<file path="config.mk">
export PLATFORM = ihp-sg13g2
export DESIGN_NAME = out_port_arbiter
export DESIGN_NICKNAME = d
export VERILOG_FILES = /design/src/rtl/out_arb_pkg.sv /design/src/rtl/rr_arbiter.sv /design/src/rtl/out_port_arbiter.sv
export SDC_FILE = /design/constraint.sdc
export NUM_CORES = 1
export LEC_CHECK = 0
export ABC_AREA = 1
export ABC_CLOCK_PERIOD_IN_PS = 1080
export BUFFER_PORTS_ARGS = -buffer_cell sg13g2_buf_2
export CORE_AREA = 20 20 83 86
export CTS_BUF_LIST = sg13g2_buf_4
export DETAILED_ROUTE_END_ITERATION = 8
export DIE_AREA = 0 0 103 106
export GPL_ROUTABILITY_DRIVEN = 0
export SYNTH_ARGS = -nofsm -noshare
export SYNTH_HDL_FRONTEND = slang
export SYNTH_SLANG_ARGS = --single-unit
</file>
<file path="constraint.sdc">
create_clock -name MainClock -period 1.08 [get_ports MainClock]
set_clock_uncertainty 0.1 [all_clocks]
set_input_delay 0 -clock MainClock [delete_from_list [all_inputs] [get_ports MainClock]]
set_output_delay 0 -clock MainClock [all_outputs]
set_load 0.02 [all_outputs]
</file>
<file path="src/rtl/out_arb_pkg.sv">
// Shared types and widths for the output-port arbiter.
// The HOLD state only exists when OUT_ARB_HOLD_EN is defined.
package out_arb_pkg;

   localparam int DATA_W     = 4;
   localparam int HOLD_CNT_W = 4;

`ifdef OUT_ARB_HOLD_EN
   typedef enum logic [1:0] {
      ST_IDLE = 2'd0,
      ST_LOAD = 2'd1,
      ST_HOLD = 2'd2
   } state_t;
`else
   typedef enum logic [1:0] {
      ST_IDLE = 2'd0,
      ST_LOAD = 2'd1
   } state_t;
`endif

endpackage

</file>
<file path="src/rtl/rr_arbiter.sv">
// Round-robin request selector: searches upward from ptr, wrapping at NREQ-1,
// and returns the first set request as a one-hot grant plus its index.
module rr_arbiter #(
   parameter int NREQ  = 3,
   parameter int IDX_W = $clog2(NREQ)
) (
   input  logic [NREQ-1:0]  req,
   input  logic [IDX_W-1:0] ptr,
   output logic [NREQ-1:0]  grant,
   output logic [IDX_W-1:0] idx
);

   logic             found;
   logic [IDX_W:0]   sum;
   logic [IDX_W-1:0] cand;

   always_comb begin
      grant = '0;
      idx   = '0;
      found = 1'b0;
      sum   = '0;
      cand  = '0;
      for (int k = 0; k < NREQ; k++) begin
         sum = {1'b0, ptr} + (IDX_W+1)'(k);
         if (sum >= (IDX_W+1)'(NREQ)) begin
            sum = sum - (IDX_W+1)'(NREQ);
         end
         cand = sum[IDX_W-1:0];
         if (!found && req[cand]) begin
            found       = 1'b1;
            grant[cand] = 1'b1;
            idx         = cand;
         end
      end
   end

endmodule

</file>
<file path="src/rtl/out_port_arbiter.sv">
// Shares one 4-bit output register among NREQ requesters with round-robin grants.
// Define OUT_ARB_HOLD_EN to add a HOLD state keeping each value for HOLD_CYCLES.
//
// state | meaning
// IDLE  | waiting for any Req; grant captures winner data into IB
// LOAD  | LoadOut and Ack[winner] high for one cycle
// HOLD  | value held on IB for HOLD_CYCLES cycles, Req ignored
module out_port_arbiter
   import out_arb_pkg::*;
#(
   parameter int NREQ        = 3,
   parameter int HOLD_CYCLES = 4
) (
   input  logic                     MainClock,
   input  logic                     MainReset,
   input  logic [NREQ-1:0]          Req,
   input  logic [DATA_W*NREQ-1:0]   ReqData,
   output logic [NREQ-1:0]          Ack,
   output logic [DATA_W-1:0]        IB,
   output logic                     LoadOut,
   output logic                     Busy
);

   localparam int IDX_W = $clog2(NREQ);

   if (NREQ < 2 || NREQ > 4) begin : g_nreq_chk
      $error("out_port_arbiter: NREQ must be 2..4");
   end
   if (HOLD_CYCLES < 1 || HOLD_CYCLES > 15) begin : g_hold_chk
      $error("out_port_arbiter: HOLD_CYCLES must be 1..15");
   end

   state_t            state, state_nxt;
   logic              grant_en;
   logic [IDX_W-1:0]  ptr, win_idx;
   logic [NREQ-1:0]   win_grant, ack_q;
   logic [DATA_W-1:0] win_data;

   rr_arbiter #(.NREQ(NREQ), .IDX_W(IDX_W)) u_rr (
      .req   (Req),
      .ptr   (ptr),
      .grant (win_grant),
      .idx   (win_idx)
   );

   always_comb begin
      win_data = '0;
      for (int i = 0; i < NREQ; i++) begin
         if (win_idx == IDX_W'(i)) begin
            win_data = ReqData[i*DATA_W +: DATA_W];
         end
      end
   end

`ifdef OUT_ARB_HOLD_EN
   localparam logic [HOLD_CNT_W-1:0] HOLD_LOAD = HOLD_CNT_W'(HOLD_CYCLES - 1);
   logic [HOLD_CNT_W-1:0] hold_cnt;
`endif

   always_comb begin
      state_nxt = state;
      grant_en  = 1'b0;
      case (state)
         ST_IDLE: begin
            if (|Req) begin
               grant_en  = 1'b1;
               state_nxt = ST_LOAD;
            end
         end
`ifdef OUT_ARB_HOLD_EN
         ST_LOAD: state_nxt = ST_HOLD;
         ST_HOLD: begin
            if (hold_cnt == '0) begin
               state_nxt = ST_IDLE;
            end
         end
`else
         ST_LOAD: state_nxt = ST_IDLE;
`endif
         default: state_nxt = ST_IDLE;
      endcase
   end

   // Pointer advances at grant time; a reset before Ack zeroes it anyway.
   always_ff @(posedge MainClock) begin
      if (MainReset) begin
         state <= ST_IDLE;
         ptr   <= '0;
         ack_q <= '0;
         IB    <= '0;
      end else begin
         state <= state_nxt;
         if (grant_en) begin
            IB    <= win_data;
            ack_q <= win_grant;
            ptr   <= (win_idx == IDX_W'(NREQ-1)) ? '0 : win_idx + 1'b1;
         end
      end
   end

`ifdef OUT_ARB_HOLD_EN
   always_ff @(posedge MainClock) begin
      if (MainReset) begin
         hold_cnt <= '0;
      end else if (state == ST_LOAD) begin
         hold_cnt <= HOLD_LOAD;
      end else if (state == ST_HOLD && hold_cnt != '0) begin
         hold_cnt <= hold_cnt - 1'b1;
      end
   end
`endif

   // Reset in the LOAD cycle suppresses the strobe so an aborted write is never acked.
   assign LoadOut = (state == ST_LOAD) && !MainReset;
   assign Ack     = LoadOut ? ack_q : '0;
   assign Busy    = (state != ST_IDLE);

endmodule

</file>
# Word level (Yosys, flattened, before mapping)
# Index checks and enable logic that the tools add are counted.
dict set report op_classes {
  add_sub_neg 6
  order_cmp 9
  n_eq_ne 2
  mux 30
  bitwise_logic 3
  n_reduce_logical 13
}
# operator count
set ops {}
lappend ops {{$mux 2} 7}
lappend ops {{$mux 3} 4}
lappend ops {{$mux 4} 3}
lappend ops {{$mux 1} 10}
lappend ops {{$lt 2x3->1 const B} 3}
lappend ops {{$bmux 1 s2} 3}
lappend ops {{$demux 1 s2} 3}
lappend ops {{$ge 2x1->1 const B} 3}
lappend ops {{$ge 3x2->1 const B} 2}
lappend ops {{$logic_and 1x1->1} 6}
lappend ops {{$or 3x3->3} 2}
lappend ops {{$sub 2x2->2 const B} 3}
lappend ops {{$logic_not 2->1} 2}
lappend ops {{$add 2x1->3 const B} 1}
lappend ops {{$add 2x2->3 const B} 1}
lappend ops {{$logic_not 1->1} 3}
lappend ops {{$reduce_or 3->1} 1}
lappend ops {{$add 2x1->2 const B} 1}
lappend ops {{$eq 2x1->1 const B} 1}
lappend ops {{$eq 2x2->1 const B} 1}
lappend ops {{$ge 2x2->1 const B} 1}
lappend ops {{$reduce_or 2->1} 1}
lappend ops {{$not 1->1} 1}
dict set report totals {
  register_bits 10
  in_bits 17
  out_inout_bits 9
  elab_cells 67
}

# Depth between registers and ports, before layout
# Gate-level depths: netlist of run 1.
dict set report logic_depth {
  depth_word 15
  ltp_mapped 13
  depth_no_buf 13
}

# Cells and area by module
# Synthesis of run 1 repeated with hierarchy kept, for this count alone.
dict set report unflattened {
  hier_cells 121
  area_unflattened_um2 1433.3
}
# mod n_inst cells_each area_per_inst_um2 seq_area_each_um2
set modules_own_cells {}
lappend modules_own_cells {out_port_arbiter 1 83 1101.3 489.9}
lappend modules_own_cells {rr_arbiter 1 38 332.0 0.0}

# Worst setup path before layout of run 1
# No wires, ideal clock.
dict set report synth_timing {
  path_kind {reg-to-reg}
  start {register ptr[0]}
  end {register IB[0]}
  setup_time_ps 123
  arrival_ps 914
  t_required_ps 857
  path_slack_ps -58
  stages_incl_launch_ff 11
  n_path_buf 0
  synth_period_minus_slack_ps 1138
  path_cell_list {dfrbpq_1 xnor2_1 nand2_1 nand3_1 inv_1 nand3_1 nand2_2 nand2_1 nand2_1 nor2_1 a21oi_1}
}
dict set report synth_between {
  elab_chain_len 15
}
# item line_no
set synth_rtl {}
lappend synth_rtl {{start: declaration} out_port_arbiter.sv:35} ;# logic [IDX_W-1:0] ptr, win_idx;
lappend synth_rtl {{start signal: assignment} out_port_arbiter.sv:96} ;# ptr <= (win_idx == IDX_W'(NREQ-1)) ? '0 : win_idx + 1'b1;
lappend synth_rtl {{parallel branches: the longest is 10 deep, another holds $add 2x1->3} n/a}
lappend synth_rtl {{$mux 2 *} rr_arbiter.sv:29} ;# if (!found && req[cand]) begin
lappend synth_rtl {{$logic_not 2->1} out_port_arbiter.sv:49} ;# if (win_idx == IDX_W'(i)) begin
lappend synth_rtl {{$mux 4 (2 in series)} out_port_arbiter.sv:49}
lappend synth_rtl {{$mux 4 *} out_port_arbiter.sv:49}
lappend synth_rtl {{end signal: assignment} out_port_arbiter.sv:94} ;# IB <= win_data;
lappend synth_rtl {{end: declaration} out_port_arbiter.sv:19} ;# output logic [DATA_W-1:0] IB,
# Every way passes the cells marked *. The select of a mux whose other input is x is not followed.
# A chain may end at the register's enable or synchronous reset.

==> metrics.md, run 1 <==
| Metric | Value |
|---|---|
| Worst reg-to-reg setup slack | -220 ps |
| # H-tree levels | 1 |
| Filler cell count in the final layout | 234 |
| Top cell by count, worst path | sg13g2_nand2_2 |
| Maximum number of pins on one net before global-route repair | 9 |
| Worst EP arrival | 1240 ps |
| Crit Reg-Reg Endpoint | ptr[0]$_SDFFE_PP0P_ |
| Post-synth top cells | sg13g2_nand2_1, sg13g2_nor2_1, sg13g2_dfrbpq_1, sg13g2_inv_1, sg13g2_a21oi_1 |
| Placed cell area | 0.00166 mm² |
| Final standard cell area without fillers | 0.00195 mm² |
| Number of clock sinks | 9 |
| Standard cell with the maximum stage delay on the critical path | sg13g2_dfrbpq_2 |
| Num tapcells | 0 |
| Wire length per cell | 17.7 µm |
| Failing checks | negative setup slack |
| Via count | 873 |
| Drt pass-1 iters | 4 |
| Core region area | 0.00377 mm² |
| Die outline width | 103 µm |
| Starting density of the core | 33.2% |
| Cell leakage power | 123 nW |
| Final Max Tran Viols | 0 |
| Antenna diodes | 0 |
| I/O Buffers | 25 |
| Commonest register cell after synthesis | sg13g2_dfrbpq_1 |
| Multi-input gate area | 795 µm² |
| Buffers from clock root to sink, at most | 2 |
| Average instance area after synthesis | 11.4 µm² |
| Longest individual stage delay on the worst path | 210 ps |
| Endpoint type of the worst setup path | register |
| Total CTS buffers | 3 |
| Placed Cells | 159 |
| Layout cell share with drive strength beyond 1 | 31.3% |
| Global-route congestion overflow total | 0 |
| Largest area contributor in the netlist | sg13g2_dfrbpq_1 |
| Hold Crit Depth | 5 |
| Post-detail-place hpwl | 2.46 mm |
| Post-CTS clock slew at the launch and capture registers of the worst setup and hold paths | 40 ps |
| Worst-path fanout max | 5 |
| Mapped Area | 0.00125 mm² |
| Worst vdd ir | 0.00677 V |
| Ports placed on the boundary | 26 |
| Hold endpoint | IB[3]$_SDFFE_PP0P_ |
| Hold Vio Cnt, Final | 0 |
| Highest achievable clock rate | 770 MHz |
| Worst reg2reg startpoint | ack_q[1]$_SDFFE_PP0P_ |
| Yosys warning total | 1 |
| Sequential cell area in the final layout | 445 µm² |
| Vias in the first global route | 862 |
| Total Die Area | 0.0109 mm² |
| Worst skew pair latency | 170 ps |
| Yosys cell types | 18 |
| Die height | 106 µm |
| Final setup fails | 8 |
| Total DRC errors in the routed layout | 0 |
| Areal power density over the cells | 578 mW/mm² |
| Min-delay src | ReqData[7] |
| Path class of the lowest-slack min-delay path | in -> reg |
| Sequential fraction of the synthesis area | 35.2% |
| Overall routed net length | 3.18 mm |
| Via-to-Cell Ratio | 4.88 |
| Max Cap Viol | 0 |
| Worst Setup Start Kind | register |
| Wire length of the first global-routing pass | 5.09 mm |
| Relative max-transition margin | 93.8% |
| Least setup slack across all paths after layout | -219 ps |
| Worst setup path category | reg -> reg |
| Layout Cells excl Fill | 179 |
| Required time reported for the critical path endpoint | 1030 ps |
| Outcome | finished with violations |
| Pins over their fanout limit | 0 |
| Library cell with the highest instance count after synthesis | sg13g2_nand2_1 |
| Clock tree from TritonCTS | done |
| Setup repair after global routing missed its margin | yes |
| Area delta synth->final | 55.4% |
| Post-Syn Instances | 110 |
| Total routing resource utilization after global routing | 4.19% |
| Antenna viol nets, final | 0 |
| Number of rows in the core area | 16 |
| Transition at the pin with the smallest max-transition slack | 156 ps |
| Total of flip-flops plus latches after synthesis | 9 |
| Post-layout min period | 1300 ps |
| Root Driver | sg13g2_buf_4 |
| Cell types with the largest area share after synthesis | sg13g2_dfrbpq_1, sg13g2_nand2_1, sg13g2_nor2_1 |
| Area share of the leading cell type in the synthesized netlist | 35.2% |
| Antenna violations before repair | 0 |
| Number of cells on the worst reg-to-reg path | 10 |
| 1st-iter DRT viols | 39 |
| Fin nets | 197 |
| Ordered list of cells on the worst path | xnor2_1 > nand2_1 > nand3_1 > buf_2 > nor3_2 > nor2b_1 > nand2_2 > buf_1 > nand2_2 > a21oi_2 |
| Portion of the clock cycle consumed by the worst path in the final layout | 120% |
-- cells in the final DEF, fill, tap and decap left out, types with 5 or more instances in the layout --
master / n
sg13g2_nand2_2: 11
sg13g2_inv_1: 10
sg13g2_buf_1: 25
sg13g2_nor2_2: 5
sg13g2_tiehi: 9
sg13g2_dlygate4sd3_1: 7
sg13g2_nor2_1: 12
sg13g2_a21oi_2: 5
sg13g2_dfrbpq_1: 7
sg13g2_buf_2: 26
sg13g2_nand2_1: 30
sg13g2_o21ai_1: 5
-- cell type report --
cell class | instances | area share (%)
Multi-Input combinational cell | 88 | 40.8
Timing Repair Buffer | 58 | 27.3
Sequential cell | 9 | 22.8
Tie cell | 9 | 3.35
Inverter | 11 | 3.26
Clock buffer | 3 | 2.23
Clock inverter | 1 | 0.279
-- sequential cells by signal (all words and copies together), names as in the netlist --
name,cells
ack_q,3
IB,4
state,1
ptr,1
-- report_power, final --
| part | total [mW] | switching (mW) | internal (mW) |
|---|---|---|---|
| Clock | 0.187 | 0.0819 | 0.105 |
| Sequential | 0.534 | 0.0221 | 0.512 |
| Combinational | 0.405 | 0.228 | 0.177 |
| Total | 1.13 | 0.332 | 0.794 |
-- cells by family (layout without fill, tap and decap cells) --
| family | count (synthesis) | in the layout | synth area share (%) |
|---|---|---|---|
| xor gates and xnor gates | 1 | 1 | 1.16 |
| and+or+nand+nor | 73 | 73 | 46.7 |
| AOI/OAI and AO/OA | 14 | 14 | 10.6 |
| buffers and inverters | 12 | 73 | 5.79 |
| other | 1 | 9 | 0.579 |
| DFF | 9 | 9 | 35.2 |
-- how the worst max path moves through the flow --
| stage | depth (start not counted) | slack [ps] | from | end |
|---|---|---|---|---|
| 3_3_place_gp | 13 | -170 | ptr[0]$_SDFFE_PP0P_ | IB[2]$_SDFFE_PP0P_ |
| 4_1_cts | 10 | -180 | ptr[0]$_SDFFE_PP0P_ | IB[0]$_SDFFE_PP0P_ |
| 6_report | 10 | -220 | ack_q[1]$_SDFFE_PP0P_ | ptr[0]$_SDFFE_PP0P_ |
| 2_1_floorplan | 10 | -20 | ack_q[1]$_SDFFE_PP0P_ | IB[2]$_SDFFE_PP0P_ |
| 3_5_place_dp | 13 | -220 | ptr[0]$_SDFFE_PP0P_ | IB[2]$_SDFFE_PP0P_ |
| 5_1_grt | 11 | -340 | ack_q[1]$_SDFFE_PP0P_ | IB[2]$_SDFFE_PP0P_ |
-- metal layers --
layer | GRT usage, % | wire [µm]
Metal3 | 5.96 | 1350
Metal2 | 11.7 | 1800
Metal5 | 0 | 0
Metal4 | 0 | 36
-- stage by stage --
step	utilization [%]	worst slack [ps]	hold slack [ps]	power (mW)	TNS [ps]
4_1_cts	50.5	-181	3.51	1.11	-1180
5_1_grt	51.6	-338	38.6	1.20	-2370
6_report	51.6	-219	7.29	1.13	-1490
2_1_floorplan	-	-24.8	-47.3	0.739	-83.1
3_5_place_dp	43.9	-219	60.2	0.870	-1410
3_3_place_gp	43.9	-173	58.8	0.863	-1040
-- critical path: cells and delay by family (launching register included) --
family                    cells  cell delay [ps]
DFF                           1              210
buffers and inverters         2              200
AOI/OAI and AO/OA             1               60
xor gates and xnor gates      1              110
and+or+nand+nor               6              490
-- what timing repair did --
| item | 4_1_cts | 5_1_grt |
|---|---|---|
| pin swaps | 12 | 14 |
| endpoints found under the hold margin | 7 | 0 |
| setup endpoints to repair | 8 | 8 |
| gates resized for setup | 10 | 5 |
| hold buffers | 7 | 0 |
| setup buffers | 6 | 3 |
Power figures use the tool's default switching activity.
==> run 2, diff against run 1 <==
- CELL_PAD_IN_SITES_DETAIL_PLACEMENT: not set -> 0
- CELL_PAD_IN_SITES_GLOBAL_PLACEMENT: not set -> 2
- CORE_AREA: 20 20 83 86 -> 20 20 91 94
- DIE_AREA: 0 0 103 106 -> 0 0 111 114
- PLACE_DENSITY_LB_ADDON: not set -> 0.1
==> run 2 against run 1 <==
- the flow finishes with violations (negative hold slack, negative setup slack)
- sequential power barely moved
- hold slack got worse by 13 ps
- sequential cell count did not move
- non-clock buffer count fell by 4
- cell area fell by 0.84%
- register-to-register slack improved by 20 ps
- critical path type unchanged
==> metrics.md, run 2 (synthesis results as in run 1) <==
| Metric | Value |
|---|---|
| Most flop-heavy register | IB |
| Hold WS | -6.06 ps |
| Die outline width | 111 µm |
| Global-route congestion overflow total | 0 |
| Placed Cells | 160 |
| Least setup slack across all paths after layout | -203 ps |
| Pins over their fanout limit | 0 |
| Ports placed on the boundary | 26 |
| Hold endpoint | IB[0]$_SDFFE_PP0P_ |
| Antenna diodes | 0 |
| Core region area | 0.00480 mm² |
| Worst vdd ir | 0.00638 V |
| Placement-stage worst setup slack | -162 ps |
| Relative max-transition margin | 94.3% |
| Outcome | finished with violations |
| Worst setup path category | reg -> reg |
| Transition at the pin with the smallest max-transition slack | 143 ps |
| Largest registers in the final layout | IB: 4 flops, ack_q: 3 flops |
| Portion of the clock cycle consumed by the worst path in the final layout | 119% |
| Worst EP arrival | 1230 ps |
| Buffers from clock root to sink, at most | 2 |
| Cell leakage power | 183 nW |
| Max Cap Viol | 0 |
| Total routing resource utilization after global routing | 3.57% |
| Wire length per cell | 18.5 µm |
| Required time reported for the critical path endpoint | 1030 ps |
| Worst skew pair latency | 170 ps |
| Failing checks | negative hold slack, negative setup slack |
| Num tapcells | 0 |
| Final setup fails | 8 |
| Post-route setup TNS | -1320 ps |
| Post-CTS clock slew at the launch and capture registers of the worst setup and hold paths | 40 ps |
| Post-route core utilization | 40.2% |
| Via count | 800 |
| Root Driver | sg13g2_buf_4 |
| Clock tree from TritonCTS | done |
| Most frequent standard cell in the layout excluding fill and tap cells | sg13g2_nand2_1 |
| Wire length of the first global-routing pass | 4.90 mm |
| Worst reg-to-reg setup slack | -200 ps |
| Maximum number of pins on one net before global-route repair | 8 |
| Setup repair after global routing missed its margin | yes |
| 1st-iter DRT viols | 60 |
| Top library cells by usage in the layout, fill and taps aside | sg13g2_nand2_1, sg13g2_buf_2, sg13g2_buf_1 |
| Highest achievable clock rate | 779 MHz |
| Total DRC errors in the routed layout | 0 |
| Endpoint type of the worst setup path | register |
| Filler cell count in the final layout | 344 |
| Fin nets | 193 |
| Total Die Area | 0.0127 mm² |
| Area delta synth->final | 54.1% |
| Worst-path fanout max | 5 |
| Vias in the first global route | 840 |
| Flip-flop count of the largest register, all copies and words added | 4 |
| Crit Reg-Reg Endpoint | IB[3]$_SDFFE_PP0P_ |
| Post-detail-place hpwl | 2.62 mm |
| Layout Cells excl Fill | 175 |
| Path class of the lowest-slack min-delay path | in -> reg |
| I/O Buffers | 25 |
| Min-delay src | ReqData[4] |
| Starting density of the core | 26.1% |
| Die height | 114 µm |
| Antenna viol nets, final | 0 |
| Via-to-Cell Ratio | 4.57 |
| # H-tree levels | 1 |
| Crit path launch | ptr[0]$_SDFFE_PP0P_ |
| Number of clock sinks | 9 |
| Worst reg2reg startpoint | ptr[0]$_SDFFE_PP0P_ |
| Number of cells on the worst reg-to-reg path | 11 |
| Number of rows in the core area | 18 |
| Final Max Tran Viols | 0 |
| Antenna violations before repair | 0 |
| Hold Vio Cnt, Final | 1 |
| Worst Setup Start Kind | register |
| Post-layout min period | 1280 ps |
| Total CTS buffers | 3 |
| Layout cell share with drive strength beyond 1 | 33.1% |
| Hold Crit Depth | 5 |
| Areal power density over the cells | 580 mW/mm² |
| Drt pass-1 iters | 3 |
| Overall routed net length | 3.24 mm |
[run 2: report_power, final]
group          switching (mW)  internal [mW]
clock                  0.0879          0.105
combinational           0.225          0.171
sequential             0.0212          0.512
[run 2: repair_timing]
item,4_1_cts,5_1_grt
gates resized for setup,4,13
setup buffers,2,1
endpoints found under the hold margin,7,0
pin swaps,5,8
gates cloned,0,0
setup endpoints to repair,8,8
hold buffers,8,0
[run 2: layout make-up]
class	count	area, µm²	area share, %
inverter	11	63.5	3.29
timing repair buffer	54	512	26.5
clock buffer	3	43.5	2.25
multi-input combinational	88	798	41.3
sequential	9	445	23.0
tie	9	65.3	3.38
clock inverter	1	5.44	0.282
[run 2: critical path: stages, from the launching register on]
cell	delay, ps
sg13g2_dfrbpq_2	220
sg13g2_inv_2	50
sg13g2_nor2_2	110
sg13g2_nand2_2	70
sg13g2_nand3_1	90
sg13g2_buf_2	90
sg13g2_nor2_2	40
sg13g2_nand2_2	60
sg13g2_nand2_2	90
sg13g2_nor2_2	90
sg13g2_nand2_1	80
sg13g2_a21oi_2	80
[run 2: how the worst max path moves through the flow]
stage | slack, ps | endpoint | cells after the start
floorplan | -20 | IB[2]$_SDFFE_PP0P_ | 10
global placement | -180 | IB[3]$_SDFFE_PP0P_ | 11
detailed placement | -160 | IB[3]$_SDFFE_PP0P_ | 10
CTS | -180 | IB[3]$_SDFFE_PP0P_ | 11
global route | -300 | IB[3]$_SDFFE_PP0P_ | 11
finish | -200 | IB[3]$_SDFFE_PP0P_ | 11
[run 2: stage by stage]
stage / cell area [µm²] / total power, mW
2_1_floorplan: 1320 / 0.739
3_3_place_gp: 1660 / 0.880
3_5_place_dp: 1660 / 0.874
4_1_cts: 1870 / 1.10
5_1_grt: 1930 / 1.19
6_report: 1930 / 1.12
[run 2: routing by layer]
metal	vias to the layer above	wire (µm)	share of wire, %	track usage (%)
Metal4	0	15	0.46	0
Metal2	325	1970	61	9.87
Metal3	4	1250	39	5.11
Metal5	-	0	0	0
Metal1	471	-	-	-
==> run 3, diff against run 2 <==
- CORE_AREA: 20 20 91 94 -> 18 18 89 92
- CTS_CLUSTER_SIZE: not set -> 6
- DIE_AREA: 0 0 111 114 -> 0 0 107 110
==> run 3 against run 2 <==
- the flow finishes with violations (negative setup slack)
- wire length is 2.1% lower
- clock power is 5% lower
- worst setup slack worse by 45 ps
- via count is 3.5% higher
- cell area is 1.5% higher
- utilization is 1.5 points lower
==> metrics.md, run 3 (synthesis results as in run 1) <==
| Metric | Value |
|---|---|
| Final standard cell area without fillers | 0.00196 mm² |
| Worst Setup Start Kind | register |
| Filler cell count in the final layout | 359 |
| Final setup fails | 8 |
| Hold Crit Depth | 5 |
| Transition at the pin with the smallest max-transition slack | 168 ps |
| Final Max Tran Viols | 0 |
| Worst-path fanout max | 5 |
| Flip-flop count of the largest register, all copies and words added | 4 |
| Worst EP arrival | 1270 ps |
| Cell leakage power | 199 nW |
| Portion of the clock cycle consumed by the worst path in the final layout | 123% |
| Layout Cells excl Fill | 180 |
| Wire length of the first global-routing pass | 4.71 mm |
| Wire length per cell | 17.6 µm |
| Layout cell share with drive strength beyond 1 | 32.8% |
| Failing checks | negative setup slack |
| 1st-iter DRT viols | 31 |
| Starting density of the core | 24.7% |
| Die height | 110 µm |
| Most flop-heavy register | IB |
| Number of cells on the worst reg-to-reg path | 9 |
| Least setup slack across all paths after layout | -248 ps |
| Antenna viol nets, final | 0 |
| Post-detail-place hpwl | 2.59 mm |
| Drt pass-1 iters | 4 |
| Total CTS buffers | 3 |
| Setup repair after global routing missed its margin | yes |
| Vias in the first global route | 817 |
| Antenna diodes | 0 |
| Placed cell area | 0.00169 mm² |
| I/O Buffers | 25 |
| Placed Cells | 163 |
| Hold Vio Cnt, Final | 0 |
| Antenna violations before repair | 0 |
| Worst setup path category | reg -> reg |
| Sequential cell area in the final layout | 445 µm² |
| Areal power density over the cells | 573 mW/mm² |
| Buffers from clock root to sink, at most | 2 |
| Total routing resource utilization after global routing | 3.69% |
| Top library cells by usage in the layout, fill and taps aside | sg13g2_nand2_1, sg13g2_buf_1, sg13g2_buf_2 |
| Largest registers in the final layout | IB: 4 flops, ack_q: 3 flops |
| Worst vdd ir | 0.00484 V |
| Num tapcells | 0 |
| Overall routed net length | 3.17 mm |
| Endpoint type of the worst setup path | register |
| Worst skew pair latency | 170 ps |
| Total DRC errors in the routed layout | 0 |
| Root Driver | sg13g2_buf_4 |
| Post-layout min period | 1330 ps |
| Total Die Area | 0.0118 mm² |
| Required time reported for the critical path endpoint | 1030 ps |
| Core region area | 0.00507 mm² |
| Via count | 828 |
| Die outline width | 107 µm |
| Number of clock sinks | 9 |
| Post-CTS clock slew at the launch and capture registers of the worst setup and hold paths | 40 ps |
| Via-to-Cell Ratio | 4.60 |
| Outcome | finished with violations |
| Highest achievable clock rate | 753 MHz |
| Post-layout total power | 1.12 mW |
| Path class of the lowest-slack min-delay path | in -> reg |
| Maximum number of pins on one net before global-route repair | 8 |
| Pins over their fanout limit | 0 |
| Multi-input gate area | 798 µm² |
| Global-route congestion overflow total | 0 |
| Max Cap Viol | 0 |
| Ports placed on the boundary | 26 |
| Fin nets | 198 |
| Number of rows in the core area | 19 |
| Clock tree from TritonCTS | done |
| Area delta synth->final | 56.4% |
| # H-tree levels | 1 |
| Relative max-transition margin | 93.3% |
==> run 3: cell count changes in the layout (fill, tap and decap cells not counted), moves of 2 or more <==
cell	change
sg13g2_a21oi_1	+2
sg13g2_nand2_1	-2
sg13g2_inv_1	-2
sg13g2_nand2_2	+2
sg13g2_inv_2	+2
sg13g2_a21oi_2	-2
sg13g2_buf_1	+7
==> run 3: metrics by stage <==
stage          utilization (%)  setup WS (ps)  hold slack, ps  setup TNS, ps
2_1_floorplan                -          -24.8           -47.3          -83.1
3_3_place_gp              33.3           -218            65.0          -1520
3_5_place_dp              33.3           -205            64.2          -1440
4_1_cts                   37.1           -202            7.89          -1320
5_1_grt                   38.7           -354            19.9          -2470
6_report                  38.7           -248            11.4          -1560
==> run 3: per-layer routing <==
layer / vias up / track usage, % / wire [µm]
Metal5: - / 0 / 0
Metal4: 0 / 0 / 11
Metal3: 4 / 5.65 / 1240
Metal2: 338 / 9.49 / 1920
Metal1: 486 / - / -
==> run 3: layout make-up <==
cell class	count	area share [%]
clock buffers	3	2.22
clock inverters	1	0.278
inverters	11	3.42
multi-input cells	88	40.7
flip-flops and latches	9	22.7
tie cells	9	3.33
repair buffers	59	27.4
==> run 3: path summary, 6_finish.rpt <==
| kind | startpoint | end | slack (ps) |
|---|---|---|---|
| min | ReqData[7] | IB[3]$_SDFFE_PP0P_ | 10 |
| min reg2reg | ack_q[0]$_SDFFE_PP0P_ | ack_q[0]$_SDFFE_PP0P_ | 200 |
| max reg2reg | ptr[0]$_SDFFE_PP0P_ | IB[0]$_SDFFE_PP0P_ | -250 |
| max | ptr[0]$_SDFFE_PP0P_ | IB[0]$_SDFFE_PP0P_ | -250 |
==> run 3: worst max-delay path: stages (launching register included) <==
cell and delay (ps):
sg13g2_dfrbpq_2 210, sg13g2_xnor2_1 130, sg13g2_nand2_1 70, sg13g2_nand3_1 170
sg13g2_nor3_1 160, sg13g2_nor2b_2 60, sg13g2_buf_1 90, sg13g2_a21oi_1 80
sg13g2_nor2_1 70, sg13g2_a21oi_2 70
==> run 3: where the power goes <==
group / total [mW] / internal [mW] / switching, mW
Sequential: 0.532 / 0.512 / 0.0194
Combinational: 0.408 / 0.176 / 0.232
Clock: 0.184 / 0.105 / 0.0795
Total: 1.12 / 0.792 / 0.331
==> run 3: timing repair <==
action                     in CTS  in global routing
resized for setup               4                 14
pin swaps                       5                 17
hold endpoints to repair        7                  0
setup endpoints to repair       8                  8
setup buffers                   2                  4
hold buffers                    7                  0
cloned                          0                  0
